**src/rtl/axicb_scfifo_pkg.sv**
```systemverilog
// Shared constants for the crossbar channel FIFO.
package axicb_scfifo_pkg;

  // Read-path selection values for the FFD_EN parameter.
  localparam int FFD_COMB = 0;
  localparam int FFD_REG  = 1;

endpackage

```
**src/rtl/axicb_scfifo_regfile.sv**
```systemverilog
// Storage array for axicb_scfifo: one write port and one read port.
// With FFD_EN=1 the read data is registered, so data_out shows the word
// addressed in the previous cycle. Reset clears every entry.
module axicb_scfifo_regfile
  import axicb_scfifo_pkg::*;
#(
  parameter int ADDR_WIDTH = 4,
  parameter int DATA_WIDTH = 8,
  parameter int FFD_EN     = 0
) (
  input  logic                  aclk,
  input  logic                  aresetn,
  input  logic                  srst,
  input  logic                  wr_en,
  input  logic [ADDR_WIDTH-1:0] addr_in,
  input  logic [DATA_WIDTH-1:0] data_in,
  input  logic [ADDR_WIDTH-1:0] addr_out,
  output logic [DATA_WIDTH-1:0] data_out
);

  localparam int DEPTH = 2**ADDR_WIDTH;

  logic [DATA_WIDTH-1:0] ram [DEPTH];

  // Write port; reset clears contents so a freshly reset FIFO reads zero.
  always_ff @(posedge aclk or negedge aresetn) begin
    if (!aresetn) begin
      for (int i = 0; i < DEPTH; i++) ram[i] <= '0;
    end else if (srst) begin
      for (int i = 0; i < DEPTH; i++) ram[i] <= '0;
    end else if (wr_en) begin
      ram[addr_in] <= data_in;
    end
  end

  generate
    if (FFD_EN == FFD_REG) begin : g_reg_read
      logic [DATA_WIDTH-1:0] data_q;

      // Registered read: samples the array before this edge's write lands.
      always_ff @(posedge aclk or negedge aresetn) begin
        if (!aresetn) begin
          data_q <= '0;
        end else if (srst) begin
          data_q <= '0;
        end else begin
          data_q <= ram[addr_out];
        end
      end

      assign data_out = data_q;
    end else begin : g_comb_read
      assign data_out = ram[addr_out];
    end
  endgenerate

endmodule

```
**src/rtl/axicb_scfifo.sv**
```systemverilog
// Single-clock valid/ready FIFO for crossbar channel buffering.
// Keeps wrap-extended read/write pointers, derives occupancy and flags,
// and presents the head word first-word-fall-through in both read modes.
module axicb_scfifo
  import axicb_scfifo_pkg::*;
#(
  parameter int ADDR_WIDTH    = 4,
  parameter int DATA_WIDTH    = 8,
  parameter int FFD_EN        = 0,
  parameter int AFULL_THRESH  = (2**ADDR_WIDTH) - 1,
  parameter int AEMPTY_THRESH = 1
) (
  input  logic                  aclk,
  input  logic                  aresetn,
  input  logic                  srst,
  input  logic                  in_valid,
  output logic                  in_ready,
  input  logic [DATA_WIDTH-1:0] in_data,
  output logic                  out_valid,
  input  logic                  out_ready,
  output logic [DATA_WIDTH-1:0] out_data,
  output logic [ADDR_WIDTH:0]   count,
  output logic                  full,
  output logic                  empty,
  output logic                  afull,
  output logic                  aempty
);

  localparam int DEPTH = 2**ADDR_WIDTH;
  localparam int PTR_W = ADDR_WIDTH + 1;

  logic [PTR_W-1:0]      wr_ptr;
  logic [PTR_W-1:0]      rd_ptr;
  logic [PTR_W-1:0]      rd_ptr_next;
  logic [PTR_W-1:0]      pop_ext;
  logic                  push;
  logic                  pop;
  logic [ADDR_WIDTH-1:0] addr_out;

  assign push    = in_valid & in_ready;
  assign pop     = out_valid & out_ready;
  assign pop_ext = {{ADDR_WIDTH{1'b0}}, pop};

  // Extra pointer bit lets the modulo difference distinguish full from empty.
  assign count       = wr_ptr - rd_ptr;
  assign rd_ptr_next = rd_ptr + pop_ext;

  assign full     = (count == PTR_W'(DEPTH));
  assign empty    = (count == '0);
  assign afull    = (count >= PTR_W'(AFULL_THRESH));
  assign aempty   = (count <= PTR_W'(AEMPTY_THRESH));
  assign in_ready = !full;

  // Pointer advance on accepted handshakes; reset drops all contents.
  always_ff @(posedge aclk or negedge aresetn) begin
    if (!aresetn) begin
      wr_ptr <= '0;
      rd_ptr <= '0;
    end else if (srst) begin
      wr_ptr <= '0;
      rd_ptr <= '0;
    end else begin
      if (push) wr_ptr <= wr_ptr + 1'b1;
      if (pop)  rd_ptr <= rd_ptr + 1'b1;
    end
  end

  generate
    if (FFD_EN == FFD_REG) begin : g_ffd
      logic valid_q;

      // Read one slot ahead so the output register always holds ram[rd_ptr].
      assign addr_out = rd_ptr_next[ADDR_WIDTH-1:0];

      // Valid only counts words already in RAM before this edge, so a word
      // written into the slot being prefetched is shown one cycle later.
      always_ff @(posedge aclk or negedge aresetn) begin
        if (!aresetn) begin
          valid_q <= 1'b0;
        end else if (srst) begin
          valid_q <= 1'b0;
        end else begin
          valid_q <= ((count - pop_ext) != '0);
        end
      end

      assign out_valid = valid_q;
    end else begin : g_comb
      assign addr_out  = rd_ptr[ADDR_WIDTH-1:0];
      assign out_valid = !empty;
    end
  endgenerate

  axicb_scfifo_regfile #(
    .ADDR_WIDTH (ADDR_WIDTH),
    .DATA_WIDTH (DATA_WIDTH),
    .FFD_EN     (FFD_EN)
  ) u_regfile (
    .aclk     (aclk),
    .aresetn  (aresetn),
    .srst     (srst),
    .wr_en    (push),
    .addr_in  (wr_ptr[ADDR_WIDTH-1:0]),
    .data_in  (in_data),
    .addr_out (addr_out),
    .data_out (out_data)
  );

endmodule
```
**config.mk**
```make
export PLATFORM = ihp-sg13g2
export DESIGN_NAME = axicb_scfifo
export DESIGN_NICKNAME = d
export VERILOG_FILES = /design/src/rtl/axicb_scfifo_pkg.sv /design/src/rtl/axicb_scfifo_regfile.sv /design/src/rtl/axicb_scfifo.sv
export SDC_FILE = /design/constraint.sdc
export NUM_CORES = 1
export LEC_CHECK = 0
export BUFFER_PORTS_ARGS = -buffer_cell sg13g2_buf_4
export CORE_MARGIN = 25
export CORE_UTILIZATION = 40
export CTS_CLUSTER_SIZE = 6
export DETAILED_ROUTE_END_ITERATION = 6
export MAX_ROUTING_LAYER = Metal4
export SKIP_CTS_REPAIR_TIMING = 1
export SLEW_MARGIN = 20
export SYNTH_ARGS = -nofsm -noshare
export SYNTH_HDL_FRONTEND = slang
export SYNTH_HIERARCHICAL = 1
export SYNTH_SLANG_ARGS = --single-unit
```
**constraint.sdc**
```tcl
create_clock -name aclk -period 2 [get_ports aclk]
set_input_delay 0.6 -clock aclk [delete_from_list [all_inputs] [get_ports aclk]]
set_output_delay 0.6 -clock aclk [all_outputs]
set_load 0.02 [all_outputs]
```
**ihp-sg13g2_excerpts/config.mk**
```make
# From ihp-sg13g2/config.mk (excerpt)
# A value set with ?= is a default, which the design's own settings replace.
export DONT_USE_CELLS += \
sg13g2_lgcp_1 \
sg13g2_sighold \
sg13g2_slgcp_1 \
sg13g2_dfrbp_2
export IO_PLACER_V ?= Metal2
export IO_PLACER_H ?= Metal3
export CORE_MARGIN ?= 17.5
export PLACE_DENSITY ?= 0.65
export MIN_ROUTING_LAYER    ?= Metal2
export MAX_ROUTING_LAYER    ?= Metal5
```
**ihp-sg13g2_excerpts/tech.lef**
```lef
# From ihp-sg13g2/lef/sg13g2_tech.lef (excerpt)
LAYER Metal2
  TYPE ROUTING ;
  DIRECTION VERTICAL ;
  PITCH 0.48 ;
  WIDTH 0.20 ;
END Metal2
LAYER Metal3
  TYPE ROUTING ;
  DIRECTION HORIZONTAL ;
  PITCH 0.42 ;
  WIDTH 0.20 ;
END Metal3
LAYER Metal4
  TYPE ROUTING ;
  DIRECTION VERTICAL ;
  PITCH 0.48 ;
  WIDTH 0.20 ;
END Metal4
LAYER Metal5
  TYPE ROUTING ;
  DIRECTION HORIZONTAL ;
  PITCH 0.42 ;
  WIDTH 0.20 ;
END Metal5
# From ihp-sg13g2/lef/sg13g2_stdcell.lef (excerpt)
SITE CoreSite
  CLASS CORE ;
  SIZE 0.48 BY 3.78 ;
END CoreSite
```
**ihp-sg13g2_excerpts/setRC.tcl**
```tcl
# From ihp-sg13g2/setRC.tcl (excerpt)
# kohm/um and pF/um, for estimates until the routed wires are extracted.
set_layer_rc -layer Metal2 -resistance 2.53519E-03 -capacitance 1.69121E-04
set_layer_rc -layer Metal3 -resistance 1.54329E-03 -capacitance 1.82832E-04
set_layer_rc -layer Metal4 -resistance 6.31424E-04 -capacitance 1.66454E-04
set_layer_rc -layer Metal5 -resistance 6.84051E-04 -capacitance 8.57431E-05
set_wire_rc -signal -resistance 2.07259E-03 -capacitance 1.73072E-04
set_wire_rc -clock -resistance 2.48603E-03 -capacitance 1.44812E-04
```
**ihp-sg13g2_excerpts/cells.lib**
```liberty
/* An excerpt, not the whole library; the values are those that the flow read. It holds, for a
   selection of cell families, the type with the most total area after synthesis of the first run.
   It also covers part of the worst setup path after synthesis of the first run. Some of that path's
   arcs have their delay table, with only the index points near the path's slews and loads. Further
   tables are examples, with their first few index points only. Everything else is left out. */
/* ihp-sg13g2/lib/sg13g2_stdcell_typ_1p20V_25C.lib */
library (sg13g2_stdcell_typ_1p20V_25C) {
  delay_model : table_lookup;
  capacitive_load_unit (1,pf);
  leakage_power_unit : "1pW";
  time_unit : "1ns";
  voltage_unit : "1V";
  nom_temperature : 25;
  nom_voltage : 1.2;
  operating_conditions (sg13g2_stdcell_typ_1p20V_25C) {
    process : 1;
    temperature : 25;
    voltage : 1.2;
  }
  power_lut_template (POWER_7x7ds1) {
    variable_1 : input_transition_time;
    variable_2 : total_output_net_capacitance;
  }
  lu_table_template (TIMING_DELAY_7x7ds1) {
    variable_1 : input_net_transition;
    variable_2 : total_output_net_capacitance;
  }
  power_lut_template (passive_POWER_7x1ds1) {
    variable_1 : input_transition_time;
  }
  cell (sg13g2_a21oi_1) {
    area : 9.072;
    pin (Y) {
      direction : "output";
      function : "!((A1*A2)+B1)";
      max_capacitance : 0.3;
      timing () {
        related_pin : "A2";
        timing_sense : negative_unate;
        timing_type : combinational;
        cell_rise (TIMING_DELAY_7x7ds1) {
          index_1 ("0.0186, 0.0966");
          index_2 ("0.001, 0.0234");
          values ( \
            "0.0549455, 0.186451", \
            "0.0831245, 0.219637" \
          );
        }
      }
    }
    pin (A1) {
      direction : "input";
      capacitance : 0.00301392;
    }
    pin (A2) {
      direction : "input";
      capacitance : 0.00304949;
    }
    pin (B1) {
      direction : "input";
      capacitance : 0.00287829;
    }
  }
  cell (sg13g2_buf_4) {
    area : 14.5152;
    pin (X) {
      direction : "output";
      function : "A";
      max_capacitance : 1.2;
      timing () {
        related_pin : "A";
        timing_sense : positive_unate;
        timing_type : combinational;
        cell_rise (TIMING_DELAY_7x7ds1) {
          index_1 ("0.0186, 0.0966");
          index_2 ("0.001, 0.0936, 0.156");
          values ( \
            "0.0708627, 0.146472, 0.190494", \
            "0.112562, 0.189354, 0.233147" \
          );
        }
      }
    }
    pin (A) {
      direction : "input";
      capacitance : 0.00370215;
    }
  }
  cell (sg13g2_dfrbpq_1) {
    area : 48.9888;
    cell_leakage_power : 510.516;
    pin (Q) {
      direction : "output";
      function : "IQ";
      max_capacitance : 0.3;
      timing () {
        related_pin : "CLK";
        timing_sense : non_unate;
        timing_type : rising_edge;
        cell_rise (TIMING_DELAY_7x7ds1) {
          index_1 ("0.0186, 0.0966");
          index_2 ("0.039, 0.0648");
          values ( \
            "0.264872, 0.336742", \
            "0.303134, 0.374646" \
          );
        }
      }
    }
    pin (CLK) {
      direction : "input";
      capacitance : 0.00276968;
      internal_power () {
        rise_power (passive_POWER_7x1ds1) {
          index_1 ("0.0186, 0.0966");
          values ( \
            "0.0110468, 0.0106605" \
          );
        }
      }
    }
    pin (D) {
      direction : "input";
      capacitance : 0.00141962;
    }
    pin (RESET_B) {
      direction : "input";
      capacitance : 0.00508666;
    }
    ff (IQ,IQN) {
      clear : "RESET_B'";
      clocked_on : "CLK";
      next_state : "D";
    }
  }
  cell (sg13g2_mux4_1) {
    area : 38.1024;
    cell_leakage_power : 464.975;
    pin (X) {
      direction : "output";
      function : "(A0*(!S0*!S1))+(A1*(S0*!S1))+(A2*(!S0*S1))+(A3*(S0*S1))";
      max_capacitance : 0.3;
    }
    pin (A0) {
      direction : "input";
      capacitance : 0.0027824;
    }
    pin (A1) {
      direction : "input";
      capacitance : 0.00275974;
    }
    pin (A2) {
      direction : "input";
      capacitance : 0.00278105;
    }
    pin (A3) {
      direction : "input";
      capacitance : 0.00284281;
    }
    pin (S0) {
      direction : "input";
      capacitance : 0.00824878;
    }
    pin (S1) {
      direction : "input";
      capacitance : 0.00501805;
    }
  }
  cell (sg13g2_nand2_1) {
    area : 7.2576;
    cell_leakage_power : 81.2456;
    pin (Y) {
      direction : "output";
      function : "!(A*B)";
      max_capacitance : 0.3;
      internal_power () {
        related_pin : "B";
        rise_power (POWER_7x7ds1) {
          index_1 ("0.0186, 0.0966");
          index_2 ("0.001, 0.0234, 0.039");
          values ( \
            "0.00191815, 0.00206323, 0.00203896", \
            "0.00176814, 0.00192937, 0.00193448" \
          );
        }
      }
    }
    pin (A) {
      direction : "input";
      capacitance : 0.00288593;
    }
    pin (B) {
      direction : "input";
      capacitance : 0.00297812;
    }
  }
  cell (sg13g2_nand2b_1) {
    area : 9.072;
    pin (Y) {
      direction : "output";
      function : "!(!A_N*B)";
      max_capacitance : 0.3;
      timing () {
        related_pin : "A_N";
        timing_sense : positive_unate;
        timing_type : combinational;
        cell_rise (TIMING_DELAY_7x7ds1) {
          index_1 ("0.0966, 0.174, 0.3294");
          index_2 ("0.001, 0.0234, 0.039");
          values ( \
            "0.0854411, 0.151485, 0.195193", \
            "0.106475, 0.173123, 0.216762", \
            "0.136113, 0.205001, 0.248552" \
          );
        }
      }
    }
    pin (A_N) {
      direction : "input";
      capacitance : 0.00224218;
    }
    pin (B) {
      direction : "input";
      capacitance : 0.00302537;
    }
  }
  cell (sg13g2_nor2b_2) {
    area : 12.7008;
    pin (Y) {
      direction : "output";
      function : "!(A+!B_N)";
      max_capacitance : 0.6;
      timing () {
        related_pin : "B_N";
        timing_sense : positive_unate;
        timing_type : combinational;
        cell_rise (TIMING_DELAY_7x7ds1) {
          index_1 ("0.0966, 0.174, 0.3294, 0.6408");
          index_2 ("0.001, 0.0468, 0.078");
          values ( \
            "0.116584, 0.252127, 0.34221", \
            "0.14183, 0.278166, 0.368214", \
            "0.178896, 0.316831, 0.406917", \
            "0.230183, 0.372619, 0.462722" \
          );
        }
      }
    }
    pin (A) {
      direction : "input";
      capacitance : 0.00567165;
    }
    pin (B_N) {
      direction : "input";
      capacitance : 0.00268047;
    }
  }
  cell (sg13g2_xnor2_1) {
    area : 14.5152;
    pin (Y) {
      direction : "output";
      function : "!(A^B)";
      max_capacitance : 0.3;
      timing () {
        related_pin : "B";
        timing_sense : non_unate;
        timing_type : combinational;
        cell_rise (TIMING_DELAY_7x7ds1) {
          index_1 ("0.0186, 0.0966");
          index_2 ("0.0234, 0.039");
          values ( \
            "0.18021, 0.270233", \
            "0.216223, 0.306536" \
          );
        }
      }
    }
    pin (A) {
      direction : "input";
      capacitance : 0.00562179;
    }
    pin (B) {
      direction : "input";
      capacitance : 0.00508831;
    }
  }
}
```
**Cells and area after synthesis of the first run, for the excerpt's cell types**

Instances and area:

| cell type | number | area of all instances (µm²) |
|---|---|---|
| dfrbpq_1 | 138 | 6760.5 |
| nand2_1 | 203 | 1473.3 |
| mux4_1 | 32 | 1219.3 |
| a21oi_1 | 123 | 1115.9 |
| nand2b_1 | 38 | 344.7 |
| buf_4 | 6 | 87.1 |
| xnor2_1 | 6 | 87.1 |
| nor2b_2 | 5 | 63.5 |
| types not in the excerpt (28) | 240 | 2762.7 |
| all cells | 791 | 13914.0 |

**Cell delays on the worst setup path before layout of the first run**

Ideal clock, no wire load.

- Path type: flip-flop to output port
- Launch clock arrival: 0.0000 ns

Arc by arc:

| cell type | pins | edge in and out | slew at the input (ns) | load capacitance (pF) | cell delay (ns) | output arrival (ns) |
|---|---|---|---|---|---|---|
| dfrbpq_1 | CLK->Q | rise->rise | 0.0000 | 0.0432 | 0.2674 | 0.2674 |
| nor2b_2 | B_N->Y | rise->rise | 0.1824 | 0.0168 | 0.1908 | 0.4582 |
| nand3b_1 | A_N->Y | rise->rise | 0.0889 | 0.0039 | 0.0934 | 0.5516 |
| buf_4 | A->X | rise->rise | 0.0440 | 0.0206 | 0.1006 | 0.6521 |
| nand3_1 | B->Y | rise->fall | 0.0387 | 0.0030 | 0.0723 | 0.7244 |
| a21oi_1 | A2->Y | fall->rise | 0.0713 | 0.0051 | 0.0987 | 0.8232 |
| xnor2_1 | B->Y | rise->rise | 0.0738 | 0.0253 | 0.2166 | 1.0397 |
| nand2b_1 | A_N->Y | rise->rise | 0.2414 | 0.0200 | 0.1767 | 1.2164 |

- Data arrival time: 1.2164 ns
- Required time: 1.4000 ns
- Slack: 0.1836 ns

==> results of run 1 <==
critical path, stage by stage, from the launching register on:
cell	delay [ns]
dfrbpq_2	0.19
nor2b_2	0.15
nand3b_1	0.12
buf_2	0.11
nand3_1	0.10
a21oi_2	0.08
xnor2_1	0.16
nand2b_1	0.13
buf_8	0.08
through the flow:
stage               TNS [ns]  cell area [µm²]  setup WS [ns]  std cells
floorplan                  0            13900          0.184        791
global placement           0            14500         0.0109        877
detailed placement         0            14500         0.0220        877
CTS                    -3.56            16000         -0.382        936
global route           -2.99            16600         -0.178        958
finish                -0.399            16600        -0.0909        958
kinds of logic (layout without fill, tap and decap cells):
logic type,after synthesis,after routing
flip-flops,138,138
XOR/XNOR,7,7
buffers and inverters,78,245
multiplexers,59,59
AND/OR/NAND/NOR,358,358
AO/OA/AOI/OAI,151,151
worst paths after layout:
kind	start	endpoint
max reg2reg	rd_ptr[2]	u_regfile/ram[59]
min	u_regfile/ram[66]	u_regfile/ram[66]
max	wr_ptr[1]	afull
min reg2reg	u_regfile/ram[66]	u_regfile/ram[66]
max in group asynchronous	aresetn	u_regfile/ram[33]
min in group asynchronous	aresetn	u_regfile/ram[73]
sequential cells by signal, indices dropped and copies added (netlist names):
register,flops
wr_ptr,5
rd_ptr,5
u_regfile/ram,128
Yosys cell counts, types with 6 or more instances:
master	n	area (µm²)
a21oi_1	123	1120
buf_4	6	87.1
nand2_1	203	1470
buf_1	40	290
nand4_1	10	109
buf_8	11	259
a22oi_1	18	195
dfrbpq_1	138	6760
nor2_1	20	145
xnor2_1	6	87.1
nor2b_1	28	254
buf_2	11	99.8
nand3_1	7	63.5
inv_1	7	38.1
mux4_1	32	1220
nor2_2	9	98.0
mux2_1	26	472
nor3_2	7	114
nand2b_1	38	345
and2_1	7	63.5
or2_1	8	72.6
layer usage:
metal | up-vias | routed length (µm)
Metal5 | - | 0
Metal4 | 0 | 861
Metal3 | 139 | 13100
Metal2 | 3000 | 14300
Metal1 | 3164 | -
power by group through the flow:
stage | Clock [mW] | Sequential (mW) | Combinational, mW
floorplan | 0 | 3.85 | 0.541
global placement | 0 | 3.84 | 0.816
detailed placement | 0 | 3.84 | 0.819
CTS | 3.42 | 3.81 | 0.823
global route | 3.56 | 3.82 | 0.989
finish | 3.39 | 3.81 | 0.920
layout by cell type, fill, tap and decap left out, types with 2 or more instances in the layout:
cell type | Yosys | layout
or2_2 | 3 | 3
nand2b_1 | 38 | 38
buf_2 | 11 | 18
nor2_2 | 9 | 9
buf_8 | 11 | 45
inv_1 | 7 | 15
nand4_1 | 10 | 10
dfrbpq_2 | 0 | 5
dfrbpq_1 | 138 | 133
o21ai_1 | 5 | 5
nor2b_2 | 5 | 7
nand2_2 | 3 | 7
xnor2_1 | 6 | 6
nand2_1 | 203 | 199
a22oi_1 | 18 | 18
mux2_1 | 26 | 26
and2_1 | 7 | 4
nor3_2 | 7 | 8
nor2_1 | 20 | 20
nor2b_1 | 28 | 26
inv_2 | 0 | 2
mux4_1 | 32 | 32
nand3b_1 | 3 | 3
buf_4 | 6 | 31
nand3_1 | 7 | 7
buf_16 | 3 | 20
buf_1 | 40 | 114
a21oi_1 | 123 | 121
and2_2 | 0 | 3
or2_1 | 8 | 8
a21oi_2 | 3 | 5
nand2b_2 | 3 | 3
area by class of cell:
cell class / instances / area (µm²) / area share (%)
Inverter: 7 / 41.7 / 0.252
Timing Repair Buffer: 179 / 1910 / 11.5
Clock buffer: 49 / 1500 / 9.08
Sequential cell: 138 / 6770 / 40.9
Multi-Input combinational cell: 575 / 6290 / 38.0
Clock inverter: 10 / 54.4 / 0.329
==> results.json, run 1 <==
{
  "cp.required_ns": 1.40,
  "syn_nets": 804,
  "start_util_pct": 41.3,
  "finalPower_mw": 8.13,
  "timing.fmax_mhz": 478,
  "critPathKind": "flop to output pin",
  "p_clk_share_pct": 41.7,
  "cts_buffer_depth": 3,
  "tightest_slew_ns": 0.259,
  "grt_max_degree": 17,
  "status": "complete, but fails checks",
  "start_kind": "flop",
  "cts_tree": "built",
  "place_hpwl_um": 21000,
  "worstPathMaxFanout": 5,
  "drc": 0,
  "area_delta_synth_final_pct": 19.0,
  "worst_hold_path.num_cells": 2,
  "path_clk_slew_ns": 0.02,
  "cts-root-buf": "buf_8",
  "vdd_ir_drop_max_mv": 11.6,
  "portBuffers": 31,
  "synth_ff_type": "dfrbpq_1",
  "slew-limit-headroom_pct": 89.7,
  "synth_xor_area_share_pct": 0.730,
  "finalMaxSlewViolations": 0,
  "ys_seq_area_share_pct": 48.6,
  "vias": 6303,
  "ios": 32,
  "drv_cap": 0,
  "postLayoutCoreUtil_pct": 49.1,
  "syn_inst": 791,
  "yosys_warnings": 4,
  "drive_gt1_share_pct": 17.7,
  "yosys.area_share.simple_pct": 21.6,
  "nFillCells": 1887,
  "placementRows": 48,
  "antenna_found_initial": 0,
  "synth_comb_area_leader": "simple AND/OR/NAND/NOR gates",
  "via_per_inst": 6.58,
  "n_antenna_cell": 0,
  "grt_use_metal3_pct": 11.4,
  "power.density_nw_per_um2": 491,
  "drt-total-wl_um": 28300,
  "gp_congestion": 0.623,
  "placeableCoreArea_um2": 33700,
  "internal_power_mw": 6.63,
  "p_switching_mw": 1.49,
  "ys_ff_latch": 138,
  "dieArea_um2": 55900,
  "die_h_um": 237,
  "pwr-share-comb_pct": 11.3,
  "dr.first_iter.drc_count": 314,
  "timing.final.ws_setup_ns": -0.0909,
  "finalHoldViolCount": 0,
  "min_period_over_period_pct": 105,
  "drv_fanout": 1,
  "violations": "fanout limit, setup timing",
  "switching_share_pct": 18.4,
  "syn_area_um2": 13900,
  "die_w_um": 237,
  "min_path_type": "flop to flop",
  "leakage_nw": 1180,
  "cp-end-kind": "output pin",
  "synth_area_per_cell_um2": 17.6,
  "grt-ovfl-total": 0,
  "grt_first_pass_wirelength_um": 43700,
  "numCtsBuffers": 49,
  "grt.metal2_usage_pct": 16.1,
  "setup_viol": 7,
  "taps": 0,
  "h-tree-depth": 5,
  "synth.distinct_cells": 36,
  "finClkSkew_ns": 0.00727,
  "cp.arrival_ns": 1.49,
  "finalCriticalPeriod_ns": 2.09,
  "fin_nets": 963,
  "reg2reg_slack_ns": 0.05,
  "grt_usage_pct": 9.33,
  "synth-compound-area-share_pct": 10.3,
  "rsz0062_at_grt": "yes",
  "antenna_left": 0,
  "grt_pass1_vias": 6439,
  "drt_first_pass_iters": 5,
  "grt_busiest_layer": "Metal2",
  "synth_mux_area_share_pct": 12.3,
  "rr_worst_depth": 11,
  "holdWs_ns": 0.296,
  "seqPwrFrac_pct": 46.9,
  "numClockSinks": 138,
  "wire_per_inst_um": 29.5,
  "grtUsagemetal4_pct": 0,
  "clk_latency_ns": 0.37
}
(Power assumes the default switching activity.)
==> run 2, diff against run 1 <==
--- a/config.mk
+++ b/config.mk
@@ -5,6 +5,7 @@
 export SDC_FILE = /design/constraint.sdc
 export NUM_CORES = 1
 export LEC_CHECK = 0
+export ABC_AREA = 1
 export BUFFER_PORTS_ARGS = -buffer_cell sg13g2_buf_4
 export CORE_MARGIN = 25
 export CORE_UTILIZATION = 40
==> run 2 against run 1 <==
The flow still finishes with violations (fanout limit, setup timing); largest cell class unchanged; clock skew is 0.0013 ns lower; via count is 2.5% higher; combinational power is 110% higher; critical path type unchanged; synthesized cell count is 13% higher; cell count is 9.4% higher; first-iteration DRC count is 7.3% higher; critical path depth is 1 higher.
==> results.json, run 2 <==
{
  "finalHoldViolCount": 0,
  "reg2reg_from": "wr_ptr[0]",
  "placementRows": 48,
  "multiInputGateArea_um2": 5680,
  "violations": "fanout limit, setup timing",
  "regArea_um2": 6770,
  "grt_pass1_vias": 6481,
  "antenna_left": 0,
  "place_inst": 972,
  "synth_area_per_cell_um2": 15.2,
  "min-delay-start": "u_regfile/ram[87]",
  "crit_path_max_incr_delay_ns": 0.20,
  "place_hpwl_um": 21600,
  "area_delta_synth_final_pct": 18.1,
  "cp-startpoint": "wr_ptr[1]",
  "dr.first_iter.drc_count": 337,
  "syn_area_um2": 13500,
  "path_buf_inv": 3,
  "cts_tree": "built",
  "power.density_nw_per_um2": 578,
  "grt_first_pass_wirelength_um": 44000,
  "vias": 6459,
  "syn_inst": 890,
  "n_antenna_cell": 0,
  "cts_buffer_depth": 3,
  "p_switching_mw": 2.19,
  "min_period_over_period_pct": 102,
  "synth_top_area_share_pct": 50.1,
  "holdWs_ns": 0.286,
  "drc": 0,
  "vdd_ir_drop_max_mv": 17.7,
  "cp-end-kind": "output pin",
  "min_path_type": "flop to flop",
  "cp_slowest_cell": "dfrbpq_2",
  "start_kind": "flop",
  "worstPathCellList": "inv_4 > nand2_2 > nor2b_1 > xnor2_1 > nand2_2 > nor3_2 > nand2_2 > inv_1 > buf_4",
  "finClkSkew_ns": 0.00598,
  "die_w_um": 234,
  "yosysTopAreaCell": "dfrbpq_1",
  "post_dp_cell_area_um2": 14000,
  "drt_first_pass_iters": 5,
  "finalInstanceArea_um2": 15900,
  "drv_cap": 0,
  "critPathKind": "flop to output pin",
  "numCtsBuffers": 49,
  "layout_common_cells": "233 x nand2_1, 133 x dfrbpq_1, 129 x o21ai_1",
  "p_clk_share_pct": 37.1,
  "path_clk_slew_ns": 0.03,
  "timing.final.ws_setup_ns": -0.0328,
  "timing.fmax_mhz": 492,
  "finalCriticalPeriod_ns": 2.03,
  "h-tree-depth": 5,
  "regMostFlops": "u_regfile/ram",
  "antenna_found_initial": 0,
  "cts-root-buf": "buf_8",
  "rsz0062_at_grt": "yes",
  "nFillCells": 1985,
  "via_per_inst": 6.16,
  "crit_family": "simple AND/OR/NAND/NOR gates",
  "ys_ff_latch": 138,
  "metal3_length_um": 13000,
  "cp.required_ns": 1.40,
  "yosys_warnings": 4,
  "slew-limit-headroom_pct": 81.6,
  "leakage_nw": 1170,
  "synth_ff_type": "dfrbpq_1",
  "die_h_um": 234,
  "dieArea_um2": 54600,
  "synth_area_leaders": "dfrbpq_1 50%, nand2_1 13%, o21ai_1 8.7%, nand3_1 6.9%, nand2b_1 3.3%",
  "drive_gt1_share_pct": 19.3,
  "setup_viol": 7,
  "crit_top_cell": "nand2_2",
  "synth_commonest_cells": "245 x nand2_1, 138 x dfrbpq_1, 129 x o21ai_1",
  "ys_seq_area_share_pct": 50.1,
  "worstPathMaxFanout": 6,
  "cp.arrival_ns": 1.43,
  "placeableCoreArea_um2": 33200,
  "final_cells": 1048,
  "seqPwrFrac_pct": 42.3,
  "drt-total-wl_um": 29200,
  "taps": 0,
  "final_common_cell": "nand2_1",
  "ios": 32,
  "status": "complete, but fails checks",
  "synth_most_common_cell": "nand2_1",
  "grt_max_degree": 17,
  "pwr-share-comb_pct": 20.6,
  "tightest_slew_ns": 0.461,
  "portBuffers": 31,
  "wl_metal4_um": 1030,
  "gp_congestion": 0.629,
  "start_util_pct": 40.7,
  "clk_latency_ns": 0.37,
  "synth.distinct_cells": 27,
  "switching_share_pct": 23.8,
  "grt-ovfl-total": 0,
  "syn_nets": 903,
  "fin_nets": 1053,
  "drv_fanout": 1,
  "wire_per_inst_um": 27.9,
  "internal_power_mw": 7.02,
  "reg_top3": "u_regfile/ram: 128 flops, rd_ptr: 5 flops, wr_ptr: 5 flops",
  "reg2reg_slack_ns": 0.23,
  "numClockSinks": 138,
  "finalMaxSlewViolations": 0,
  "largest_reg_flops": 128,
  "grt_usage_pct": 9.74,
  "wl_metal2_um": 15200
}
==> run 2: worst register-to-register path, delay by kind of cell, from the launching register on <==
kind / cells / stage delay (ns)
DFF: 1 / 0.19
AOI/OAI and AO/OA: 2 / 0.15
and+or+nand+nor: 12 / 1.16
buffers and inverters: 3 / 0.12
==> run 2: cell type report <==
type | instances | area share, %
multi-input combinational | 646 | 35.6
sequential | 138 | 42.5
inverter | 64 | 2.51
timing repair buffer | 141 | 9.63
clock inverter | 10 | 0.341
clock buffer | 49 | 9.43
==> run 2: final timing paths <==
path,endpoint,cells past startpoint
worst min-delay path,u_regfile/ram[87],2
max in group asynchronous,u_regfile/ram[126],3
min in group asynchronous,u_regfile/ram[64],1
worst min register to register,u_regfile/ram[87],2
worst max-delay path,full,9
worst max register to register,u_regfile/ram[90],17
==> run 2: cells by family (layout without fill, tap and decap cells) <==
family          Yosys count  count (layout)  synth area share, %
buf+inv                 106             264                 8.19
simple gates            486             486                 30.1
flops                   138             138                 50.1
compound gates          151             151                 10.7
xor+xnor                  9               9                0.967
==> run 2: layer usage <==
layer | part of all wire [%] | global-route usage [%] | vias to the layer above
Metal1 | - | - | 3335
Metal2 | 52 | 17.2 | 2947
Metal3 | 45 | 11.5 | 177
Metal4 | 3.5 | 0 | 0
Metal5 | 0 | - | -
==> run 2: stage by stage <==
step                      setup TNS [ns]  total power, mW  util, %  setup slack (ns)
after global routing               -1.69             9.54     48.1            -0.160
after detailed placement               0             5.62     42.2            0.0365
after floorplan                        0             4.95        -             0.326
after global placement                 0             5.61     42.2             0.119
after CTS                          -2.38             9.02     46.9            -0.257
final                            -0.0899             9.22     48.1           -0.0328
==> run 2: power groups by stage <==
stage                     clock network, mW  registers [mW]  logic (mW)
after floorplan                           0            3.93        1.02
after global placement                    0            3.92        1.68
after detailed placement                  0            3.92        1.70
after CTS                              3.42            3.89        1.70
after global routing                   3.57            3.90        2.07
final                                  3.42            3.90        1.90
